<file path="config.mk">
export PLATFORM = asap7
export DESIGN_NAME = pipelined_adder_unit
export DESIGN_NICKNAME = d
export VERILOG_FILES = /design/src/rtl/pipelined_adder_unit.sv
export SDC_FILE = /design/constraint.sdc
export NUM_CORES = 1
export LEC_CHECK = 0
export BUFFER_PORTS_ARGS = -buffer_cell BUFx2_ASAP7_75t_R
export CORE_MARGIN = 3
export CORE_UTILIZATION = 56
export CORNER = BC
export DETAILED_ROUTE_END_ITERATION = 12
export GPL_ROUTABILITY_DRIVEN = 0
export PLACE_DENSITY = 0.8
export SYNTH_ARGS = -nofsm -noshare
export SYNTH_HDL_FRONTEND = slang
export SYNTH_SLANG_ARGS = --single-unit
</file>
<file path="constraint.sdc">
# times in ps, capacitances in fF
create_clock -name clk -period 460 [get_ports clk]
set_input_delay 46 -clock clk [delete_from_list [all_inputs] [get_ports clk]]
set_output_delay 46 -clock clk [all_outputs]
set_load 1 [all_outputs]
</file>
<file path="src/rtl/pipelined_adder_unit.sv">
// pipelined_adder_unit: pipelined add/sub/accumulate unit with valid/ready
// backpressure, carry and signed-overflow flags.
module pipelined_adder_unit #(
    parameter int WIDTH   = 32,
    parameter int LATENCY = 2
) (
    input  logic             clk,
    input  logic             rst_n,
    input  logic             in_valid,
    output logic             in_ready,
    input  logic [1:0]       op,
    input  logic [WIDTH-1:0] a,
    input  logic [WIDTH-1:0] b,
    output logic             out_valid,
    input  logic             out_ready,
    output logic [WIDTH-1:0] c,
    output logic             carry,
    output logic             ovf,
    output logic [WIDTH-1:0] acc
);
    logic [LATENCY-1:0] v_q, cy_q, ov_q;
    logic [WIDTH-1:0]   c_q [LATENCY];
    logic [WIDTH-1:0]   acc_q, acc_d, lhs, rhs, c_d;
    logic [WIDTH:0]     sum;
    logic               sub, clr, take, stall, cy_d, ov_d;

    always_comb begin
        sub   = op == 2'b01;
        clr   = op == 2'b11;
        stall = v_q[LATENCY-1] && !out_ready;
        take  = in_valid && !stall;
        lhs   = op[1] ? acc_q : a;
        // subtraction folds into the adder as a + ~b + 1, so one overflow rule covers all ops
        rhs   = sub ? ~b : op[1] ? a : b;
        sum   = {1'b0, lhs} + {1'b0, rhs} + {{WIDTH{1'b0}}, sub};
        c_d   = clr ? '0 : sum[WIDTH-1:0];
        cy_d  = !clr && sum[WIDTH];
        ov_d  = !clr && (lhs[WIDTH-1] == rhs[WIDTH-1]) && (sum[WIDTH-1] != lhs[WIDTH-1]);
        acc_d = (take && op[1]) ? c_d : acc_q;
    end

    always_ff @(posedge clk or negedge rst_n) begin
        if (!rst_n) begin
            v_q   <= '0;
            cy_q  <= '0;
            ov_q  <= '0;
            acc_q <= '0;
            for (int i = 0; i < LATENCY; i++) c_q[i] <= '0;
        end else begin
            acc_q <= acc_d;
            if (!stall) begin
                v_q[0] <= take;
                if (take) begin
                    c_q[0]  <= c_d;
                    cy_q[0] <= cy_d;
                    ov_q[0] <= ov_d;
                end
                // data moves only with a valid beat so idle stages keep their last result
                for (int i = 1; i < LATENCY; i++) begin
                    v_q[i] <= v_q[i-1];
                    if (v_q[i-1]) begin
                        c_q[i]  <= c_q[i-1];
                        cy_q[i] <= cy_q[i-1];
                        ov_q[i] <= ov_q[i-1];
                    end
                end
            end
        end
    end

    assign in_ready  = !stall;
    assign out_valid = v_q[LATENCY-1];
    assign c         = c_q[LATENCY-1];
    assign carry     = cy_q[LATENCY-1];
    assign ovf       = ov_q[LATENCY-1];
    assign acc       = acc_q;
endmodule

</file>
==> flow_summary.json, run 1 <==
{
  "syn-instance-count": 859,
  "final_routed_wire_length_divided_by_cell_count_um": 2.39,
  "synthArstFlopShare_pct": 100,
  "num_rows": 52,
  "yosys_most_used_dff": "DFFASRHQNx1_ASAP7_75t_R",
  "wirelength_um": 2760,
  "r2r_setup_slack_ps": 93,
  "post_cts_resized": 0,
  "core_footprint_um2": 202,
  "p_per_area_nw_per_um2": 13700,
  "rsz0062_at_grt": "false",
  "multi_input_comb_area_um2": 67.8,
  "dieHeight_um": 20.4,
  "worst_setup_path_end_kind": "flop",
  "syn_area_um2": 117,
  "final-instance-count-excl-fill": 1155,
  "chipWidth_um": 20.4,
  "cts_buffer_depth": 2,
  "cts.sinks": 102,
  "netlist_top_cells_area": "DFFASRHQNx1_ASAP7_75t_R 33%, XOR2x2_ASAP7_75t_R 9.9%, OA21x2_ASAP7_75t_R 6.5%",
  "htree_levels": 3,
  "final_setup_tns_ps": 0,
  "cts_tree": "built",
  "buffer_ports.inserted": 137,
  "drt-vias-per-instance": 7.37,
  "setup.worst_path.class": "reg -> reg",
  "floorplan.initialDensity_pct": 57.8,
  "gr_overflow_total": 0,
  "critical_path_start_type": "flop",
  "area_delta_synth_final_pct": 12.6,
  "synth_common_cells": "102 x DFFASRHQNx1_ASAP7_75t_R, 96 x INVx1_ASAP7_75t_R, 74 x OA21x2_ASAP7_75t_R",
  "grt_max_degree": 65,
  "dpl-instance-area_um2": 129,
  "cap_violations": 0,
  "cts_root_buf": "BUFx4_ASAP7_75t_R",
  "finalPower_mw": 1.79,
  "cts.hold.buffers_added": 0,
  "postRouteAntennaNets": 0,
  "place.detailed.instances": 1139,
  "floorplan.die_area_um2": 417,
  "headroom_to_the_max_slew_limit_pct": 29.0,
  "status": "completed",
  "post_synth.cell_area_avg_um2": 0.136,
  "detail_route.first_pass.iterations": 4,
  "synth.ff_latch_count": 102,
  "grt_pass1_vias": 7462,
  "postCtsSetupRepairBufs": 0,
  "max_freq_mhz": 2730,
  "cp_data_arrival_time_ps": 403,
  "required_ps": 496,
  "hold_viol": 0,
  "seqCellArea_um2": 38.7,
  "layout_worst_path_cycle_share_pct": 79.7,
  "warnings_from_yosys": 1,
  "antenna-diode-count": 0,
  "clock_skew_after_layout_ps": 4.57,
  "detail_route.iter0.violations": 242,
  "nNetsFinal": 1118,
  "boundaryPins": 138,
  "timing_worst_slew_pin_value_ps": 227,
  "post_route_cells_drive_above_1_share_pct": 45.6,
  "route.vias.total": 8518,
  "power.leakage_nw": 71.0,
  "slew_violations": 0,
  "route.detailed.drc": 0,
  "hold_path.class": "in -> async",
  "grt_util_all_layers_pct": 7.81,
  "max-vdd-ir-drop_v": 0.00314,
  "crit_fanout": 4,
  "detailedPlace.worstSlack_ps": 59.3,
  "design_area_um2": 131,
  "synth.lib_cells_used.distinct": 38,
  "dpl.hpwl_um": 2250,
  "cts_buffers": 9,
  "fillers": 1153,
  "post-route-min-period_ps": 367,
  "clk-insertion-delay-late_ps": 52,
  "setup_viol_count_final": 0,
  "synth_seq_area_share_pct": 33.2,
  "post-route-worst-setup-slack_ps": 93.5,
  "worst_setup_hold_path_clk_slew_ps": 26,
  "yosys.area.top_type_share_pct": 33.2,
  "global_route_wire_length_before_repair_um": 4130,
  "synth.largest_area_cell": "DFFASRHQNx1_ASAP7_75t_R",
  "synth_most_common_cell": "DFFASRHQNx1_ASAP7_75t_R"
}
critical path: stages, from the launching register on:
cell                     delay (ps)
DFFASRHQNx1_ASAP7_75t_R          43
INVx1_ASAP7_75t_R                12
AND2x2_ASAP7_75t_R               18
AO21x1_ASAP7_75t_R               18
FAx1_ASAP7_75t_R                 23
INVx1_ASAP7_75t_R                14
FAx1_ASAP7_75t_R                 22
INVx1_ASAP7_75t_R                17
AND4x1_ASAP7_75t_R               17
OR4x1_ASAP7_75t_R                30
OA22x2_ASAP7_75t_R               25
AO211x2_ASAP7_75t_R              22
AO221x2_ASAP7_75t_R              32
AO21x2_ASAP7_75t_R               25
XNOR2x1_ASAP7_75t_R              20
OAI22x1_ASAP7_75t_R              12
flip-flops by register name, summed over array words and instances, names as in the netlist:
signal	cells
v_q	2
acc	32
cy_q	2
c_q	32
c	32
ov_q	2
per-layer routing:
metal  vias to the layer above  global-route usage, %  routed length, um
M1                        3148                      -                  -
M2                        4656                   17.7                994
M3                         626                   14.2               1210
M4                          88                   4.00                427
M5                           0                   2.37                127
M6                           0                      0                  0
M7                           -                      0                  0
cell families (layout without fill, tap and decap cells):
kind of cell               Yosys count  count (layout)  share of synthesized area [%]
AOI/OAI and AO/OA                  245             245                           25.4
xor gates and xnor gates            87              87                           12.1
adders and majority gates           26              26                           3.05
buffers and inverters              168             259                           8.58
DFF                                102             102                           33.2
other                                1             102                         0.0375
and+or+nand+nor                    230             230                           17.6
path summary, 6_finish.rpt:
path                          from       to  cells after the start
max                         acc[0]  acc[20]                     15
min                          rst_n    c[24]                      1
max reg2reg                 acc[0]  acc[20]                     15
min reg2reg                c_q[51]  c_q[51]                      1
max in group asynchronous    rst_n  acc[16]                      2
min in group clk             a[27]  acc[27]                      4
layout make-up:
class	instances	share of cell area, %
multi-input combinational	588	51.7
sequential	102	29.5
timing repair buffer	147	8.32
tie	102	3.40
inverter	96	3.20
tap	104	2.31
clock inverter	7	0.878
clock buffer	9	0.700
power by group:
group / switching (mW) / internal (mW)
Sequential: 0.0776 / 0.508
Combinational: 0.482 / 0.533
Clock: 0.132 / 0.0616
through the flow:
| step | util, % | hold WS [ps] |
|---|---|---|
| 2_1_floorplan | - | 29.1 |
| 3_3_place_gp | 64.0 | 40.2 |
| 3_5_place_dp | 64.0 | 40.4 |
| 4_1_cts | 65.0 | 36.2 |
| 5_1_grt | 65.0 | 32.4 |
| 6_report | 65.0 | 28.8 |
placed cells by master (no fill, tap or decap), drive strengths merged, types with 6 or more instances in the layout:
cell type    n
AND2        70
AND3        25
AND4        22
AO21        60
AO22        22
AO221       19
AO31        21
BUF        156
DFFASRHQN  102
INV        101
MAJ         24
NAND2       50
NOR2        22
OA21        74
OA211       27
OAI22        6
OR2         15
OR3         24
TIEHI      102
XOR2        82
No activity file was read; power rests on OpenSTA's default activity.
==> run 2, diff against run 1 <==
==> constraint.sdc (replaced) <==
# times in ps, capacitances in fF
create_clock -name clk -period 380 [get_ports clk]
set_input_delay 38 -clock clk [delete_from_list [all_inputs] [get_ports clk]]
set_output_delay 38 -clock clk [all_outputs]
set_load 1 [all_outputs]
==> run 2 against run 1 <==
  * Flip-flop and latch count unchanged
  * Utilization grew 0.64 points
  * Hold slack worse by 18 ps
  * Register-to-register slack worse by 80 ps
  * Sequential power increased by 21%
  * Wire length rose by 1.1%
  * Clock power up 25%
  * Sequential share of layout area is 0.29 points lower
==> flow_summary.json, run 2 (synthesis gave the netlist of run 1 again) <==
{
  "status": "completed",
  "design_area_um2": 132,
  "max_freq_mhz": 2730,
  "cts_tree": "built",
  "detail_route.first_pass.iterations": 4,
  "slowest_stage": "DFFASRHQNx1_ASAP7_75t_R",
  "finalPower_mw": 2.19,
  "floorplan.initialDensity_pct": 57.8,
  "rsz0062_at_grt": "false",
  "detail_route.iter0.violations": 250,
  "clk-insertion-delay-late_ps": 53,
  "grt_pass1_vias": 7474,
  "cts_buffer_depth": 2,
  "chipWidth_um": 20.4,
  "htree_levels": 3,
  "dpl.hpwl_um": 2260,
  "cap_violations": 0,
  "boundaryPins": 138,
  "required_ps": 417,
  "p_per_area_nw_per_um2": 16500,
  "crit_fanout": 4,
  "wirelength_um": 2790,
  "dpl-instance-area_um2": 130,
  "area_delta_synth_final_pct": 13.7,
  "cts_buffers": 9,
  "post-route-min-period_ps": 366,
  "layout_worst_path_cycle_share_pct": 96.4,
  "antenna-diode-count": 0,
  "hold_viol": 0,
  "final_routed_wire_length_divided_by_cell_count_um": 2.40,
  "max-vdd-ir-drop_v": 0.00393,
  "final-instance-count-excl-fill": 1162,
  "hold_path.class": "in -> async",
  "critical_path_start_type": "flop",
  "global_route_wire_length_before_repair_um": 4170,
  "headroom_to_the_max_slew_limit_pct": 47.0,
  "final_common_cell": "BUFx2_ASAP7_75t_R",
  "gr_overflow_total": 0,
  "final_setup_tns_ps": 0,
  "clock_skew_after_layout_ps": 6.09,
  "cts.hold.buffers_added": 0,
  "slew_violations": 0,
  "worst_setup_path_end_kind": "flop",
  "route.detailed.drc": 0,
  "cp_data_arrival_time_ps": 403,
  "power.leakage_nw": 71.9,
  "nNetsFinal": 1125,
  "post-route-worst-setup-slack_ps": 13.5,
  "grt_util_all_layers_pct": 7.87,
  "post_cts_resized": 0,
  "worst_setup_hold_path_clk_slew_ps": 27,
  "setup_viol_count_final": 0,
  "postRouteAntennaNets": 0,
  "drt-vias-per-instance": 7.36,
  "floorplan.die_area_um2": 417,
  "route.vias.total": 8555,
  "dieHeight_um": 20.4,
  "layout_common_cells": "137 x BUFx2_ASAP7_75t_R, 102 x DFFASRHQNx1_ASAP7_75t_R, 102 x TIEHIx1_ASAP7_75t_R, 96 x INVx1_ASAP7_75t_R, 74 x OA21x2_ASAP7_75t_R",
  "place.detailed.instances": 1146,
  "timing_worst_slew_pin_value_ps": 170,
  "crit_chain": "INVx1 -> AND2x2 -> AO21x1 -> FAx1 -> INVx1 -> FAx1 -> INVx1 -> AND4x1 -> OR4x1 -> OA22x2 -> AO211x2 -> AO221x2 -> AO21x2 -> XNOR2x1 -> OAI22x1",
  "grt_max_degree": 81,
  "core_footprint_um2": 202,
  "timing.critical_path.mode_cell": "INVx1_ASAP7_75t_R",
  "post_route_cells_drive_above_1_share_pct": 46.0,
  "buffer_ports.inserted": 137,
  "cts_root_buf": "BUFx4_ASAP7_75t_R",
  "setup.worst_path.class": "reg -> reg",
  "cts.sinks": 102,
  "num_rows": 52,
  "cpPeakStageDelay_ps": 43,
  "postCtsSetupRepairBufs": 0,
  "detailedPlace.worstSlack_ps": 5.82
}
[run 2: layout make-up]
class,instances,area (um2)
fill,1140,69.2
multi-input combinational,588,67.9
sequential,102,38.7
timing repair buffer,154,11.6
tie,102,4.46
inverter,96,4.20
tap,104,3.03
clock inverter,7,1.63
clock buffer,9,0.919
[run 2: path summary, 6_finish.rpt]
check / from / end / slack, ps / cells past startpoint
worst max-delay path: acc[0] / c_q[52] / 14 / 15
max in group asynchronous: rst_n / acc[19] / 265 / 2
min in group clk: out_ready / v_q[1] / 15 / 4
worst min-delay path: rst_n / acc[8] / 11 / 1
worst min register to register: c_q[51] / c_q[51] / 41 / 1
worst max register to register: acc[0] / c_q[52] / 14 / 15
[run 2: layer usage]
layer	track usage [%]	routed length, um	part of all wire, %
M2	17.8	988	35
M3	14.4	1220	44
M4	3.83	437	16
M5	2.66	144	5.2
M6	0	0	0
M7	0	0	0
[run 2: critical path, delay by kind of cell, from the launching register on]
kind	cells	cell delay, ps
AOI/OAI and AO/OA	6	133
xor gates and xnor gates	1	20
adders and majority gates	2	47
buffers and inverters	3	43
DFF	1	43
and+or+nand+nor	3	62
[run 2: power breakdown]
group	total, mW	switching [mW]	internal (mW)
registers	0.706	0.0919	0.614
clock network	0.242	0.165	0.0767
logic	1.24	0.590	0.651
total	2.19	0.847	1.34
[run 2: per-stage QoR]
stage               hold WS [ps]  util, %
global route                13.3     65.7
floorplan                   21.1        -
detailed placement          41.1     64.4
global placement            40.6     64.4
finish                      10.5     65.7
CTS                         14.7     65.7
==> run 3, diff against run 2 <==
--- a/config.mk
+++ b/config.mk
@@ -5,13 +5,13 @@
 export SDC_FILE = /design/constraint.sdc
 export NUM_CORES = 1
 export LEC_CHECK = 0
-export BUFFER_PORTS_ARGS = -buffer_cell BUFx2_ASAP7_75t_R
 export CORE_MARGIN = 3
 export CORE_UTILIZATION = 56
 export CORNER = BC
 export DETAILED_ROUTE_END_ITERATION = 12
+export DONT_BUFFER_PORTS = 1
 export GPL_ROUTABILITY_DRIVEN = 0
-export PLACE_DENSITY = 0.8
+export PLACE_DENSITY = 0.74
 export SYNTH_ARGS = -nofsm -noshare
 export SYNTH_HDL_FRONTEND = slang
 export SYNTH_SLANG_ARGS = --single-unit
==> run 3 against run 2 <==
  * Clock skew decreased by 1.7 ps
  * Clock power grew 4%
  * Sequential power is essentially flat
==> flow_summary.json, run 3 (synthesis gave the netlist of run 1 again) <==
{
  "core_footprint_um2": 202,
  "share_clk_of_total_power_pct": 12.3,
  "reg2reg_from": "acc[0]",
  "detail_route.iter0.violations": 252,
  "crit_chain": "INVx2 -> AND2x2 -> AO21x1 -> FAx1 -> INVx1 -> FAx1 -> INVx1 -> AND4x1 -> OR4x1 -> OA22x2 -> AO211x2 -> AO221x2 -> AO21x2 -> XNOR2x1 -> OAI22x1",
  "layout_worst_path_cycle_share_pct": 96.7,
  "cts_buffer_depth": 2,
  "required_ps": 417,
  "share_comb_of_total_power_pct": 53.0,
  "power_switching_mw": 0.790,
  "dpl.hpwl_um": 2160,
  "clock_skew_after_layout_ps": 4.44,
  "internal_power_mw": 1.25,
  "status": "completed",
  "worst_setup_path_end_kind": "flop",
  "detailedPlace.worstSlack_ps": 4.09,
  "cpPeakStageDelay_ps": 45,
  "postRouteAntennaNets": 0,
  "hold_viol": 0,
  "grt_pass1_vias": 6765,
  "drt-vias-per-instance": 7.66,
  "post_route_cells_drive_above_1_share_pct": 37.8,
  "hold_path.class": "in -> async",
  "post-route-min-period_ps": 367,
  "clk-insertion-delay-late_ps": 52,
  "critical_path_start_type": "flop",
  "cts_root_buf": "BUFx4_ASAP7_75t_R",
  "crit_fanout": 4,
  "layout.core_utilization_pct": 60.3,
  "setup.worst_path.class": "reg -> reg",
  "buffer_ports.inserted": 0,
  "cp_data_arrival_time_ps": 404,
  "global_route_wire_length_before_repair_um": 3980,
  "p_per_area_nw_per_um2": 16800,
  "gr_overflow_total": 0,
  "htree_levels": 3,
  "nNetsFinal": 984,
  "boundaryPins": 138,
  "grt_max_degree": 103,
  "cts_buffers": 9,
  "r2r-end": "c_q[52]",
  "antenna-diode-count": 0,
  "setup_viol_count_final": 0,
  "slowest_stage": "DFFASRHQNx1_ASAP7_75t_R",
  "floorplan.initialDensity_pct": 57.8,
  "fillers": 1122,
  "num_rows": 52,
  "slew_violations": 0,
  "wirelength_um": 2730,
  "r2r_setup_slack_ps": 13,
  "detail_route.first_pass.iterations": 4,
  "grt_util_all_layers_pct": 7.65,
  "swShare_pct": 38.7,
  "area_delta_synth_final_pct": 4.43,
  "layout_common_cells": "102 x DFFASRHQNx1_ASAP7_75t_R, 102 x TIEHIx1_ASAP7_75t_R, 95 x INVx1_ASAP7_75t_R, 74 x OA21x2_ASAP7_75t_R, 72 x XOR2x2_ASAP7_75t_R",
  "floorplan.die_area_um2": 417,
  "seq_power_share_pct": 34.6,
  "rsz0062_at_grt": "false",
  "timing_worst_slew_pin_value_ps": 225,
  "chipWidth_um": 20.4,
  "power.leakage_nw": 65.5,
  "worst_r2r_path_depth": 15,
  "cts.sinks": 102,
  "dieHeight_um": 20.4,
  "route.vias.total": 7821,
  "post-route-worst-setup-slack_ps": 12.7,
  "cap_violations": 0,
  "final_routed_wire_length_divided_by_cell_count_um": 2.67,
  "route.detailed.drc": 0,
  "worst_setup_hold_path_clk_slew_ps": 26,
  "cts_tree": "built",
  "max_freq_mhz": 2720,
  "max-vdd-ir-drop_v": 0.00374,
  "headroom_to_the_max_slew_limit_pct": 29.7
}
[run 3: cell count changes in the layout (fill, tap and decap cells not counted)]
| cell | change |
|---|---|
| CKINVDCx5p33_ASAP7_75t_R | -1 |
| INVx2_ASAP7_75t_R | +1 |
| BUFx12_ASAP7_75t_R | +1 |
| BUFx3_ASAP7_75t_R | -4 |
| BUFx8_ASAP7_75t_R | +1 |
| CKINVDCx6p67_ASAP7_75t_R | -1 |
| INVx1_ASAP7_75t_R | -1 |
| BUFx2_ASAP7_75t_R | -135 |
| INVx5_ASAP7_75t_R | +2 |
| BUFx6f_ASAP7_75t_R | -3 |
| INVx4_ASAP7_75t_R | -1 |
[run 3: worst max-delay path: cells and delay by family (launching register included)]
family / cells / cell delay (ps)
AOI/OAI and AO/OA: 6 / 137
buffers and inverters: 3 / 40
adders and majority gates: 2 / 42
and+or+nand+nor: 3 / 64
xor gates and xnor gates: 1 / 20
DFF: 1 / 45
[run 3: stage by stage]
| stage | hold slack [ps] | cells | cell area (um2) | power, mW | setup TNS (ps) |
|---|---|---|---|---|---|
| 3_5_place_dp | 29.2 | 1001 | 119 | 1.80 | 0 |
| 2_1_floorplan | 21.1 | 960 | 122 | 1.74 | -20.1 |
| 3_3_place_gp | 29.0 | 1001 | 119 | 1.79 | 0 |
| 5_1_grt | 6.43 | 1021 | 122 | 2.12 | 0 |
| 4_1_cts | 8.41 | 1019 | 122 | 2.05 | 0 |
| 6_report | 6.35 | 1021 | 122 | 2.04 | 0 |
[run 3: metal layers]
metal / part of all wire, % / up-vias / GRT usage (%) / wire (um)
M7: 0 / - / 0 / 0
M6: 0 / 0 / 0 / 0
M5: 6.9 / 0 / 3.27 / 188
M4: 17 / 106 / 4.72 / 462
M3: 41 / 513 / 12.9 / 1110
M2: 35 / 4321 / 17.1 / 966
M1: - / 2881 / - / -
[run 3: worst max path at each step]
stage	startpoint	endpoint	slack (ps)	cells past startpoint
2_1_floorplan	op[1]	c_q[52]	-8	18
3_3_place_gp	op[1]	acc[20]	10	14
3_5_place_dp	op[1]	acc[20]	4	14
4_1_cts	acc[0]	c_q[52]	13	15
5_1_grt	acc[0]	c_q[52]	2	15
6_report	acc[0]	c_q[52]	13	15
[run 3: repair_timing]
action,4_1_cts,5_1_grt
hold endpoints to repair,102,2
setup endpoints to repair,0,2
setup buffers,0,1
hold buffers,2,1
[run 3: final cells by class]
type / instances / area, um2 / share of cell area [%]
Multi-Input combinational cell: 588 / 67.9 / 55.8
Sequential cell: 102 / 38.7 / 31.8
Timing Repair Buffer: 13 / 1.20 / 0.982
Tie cell: 102 / 4.46 / 3.67
Clock buffer: 10 / 1.15 / 0.946
Inverter: 96 / 4.21 / 3.46
Tap cell: 104 / 3.03 / 2.49
Clock inverter: 6 / 1.08 / 0.887
[run 3: power groups by stage]
stage / logic (mW) / clock network [mW] / registers [mW]
global route: 1.14 / 0.267 / 0.714
global placement: 1.08 / 0 / 0.716
finish: 1.08 / 0.252 / 0.707
detailed placement: 1.08 / 0 / 0.716
CTS: 1.09 / 0.254 / 0.705
floorplan: 1.03 / 0 / 0.704
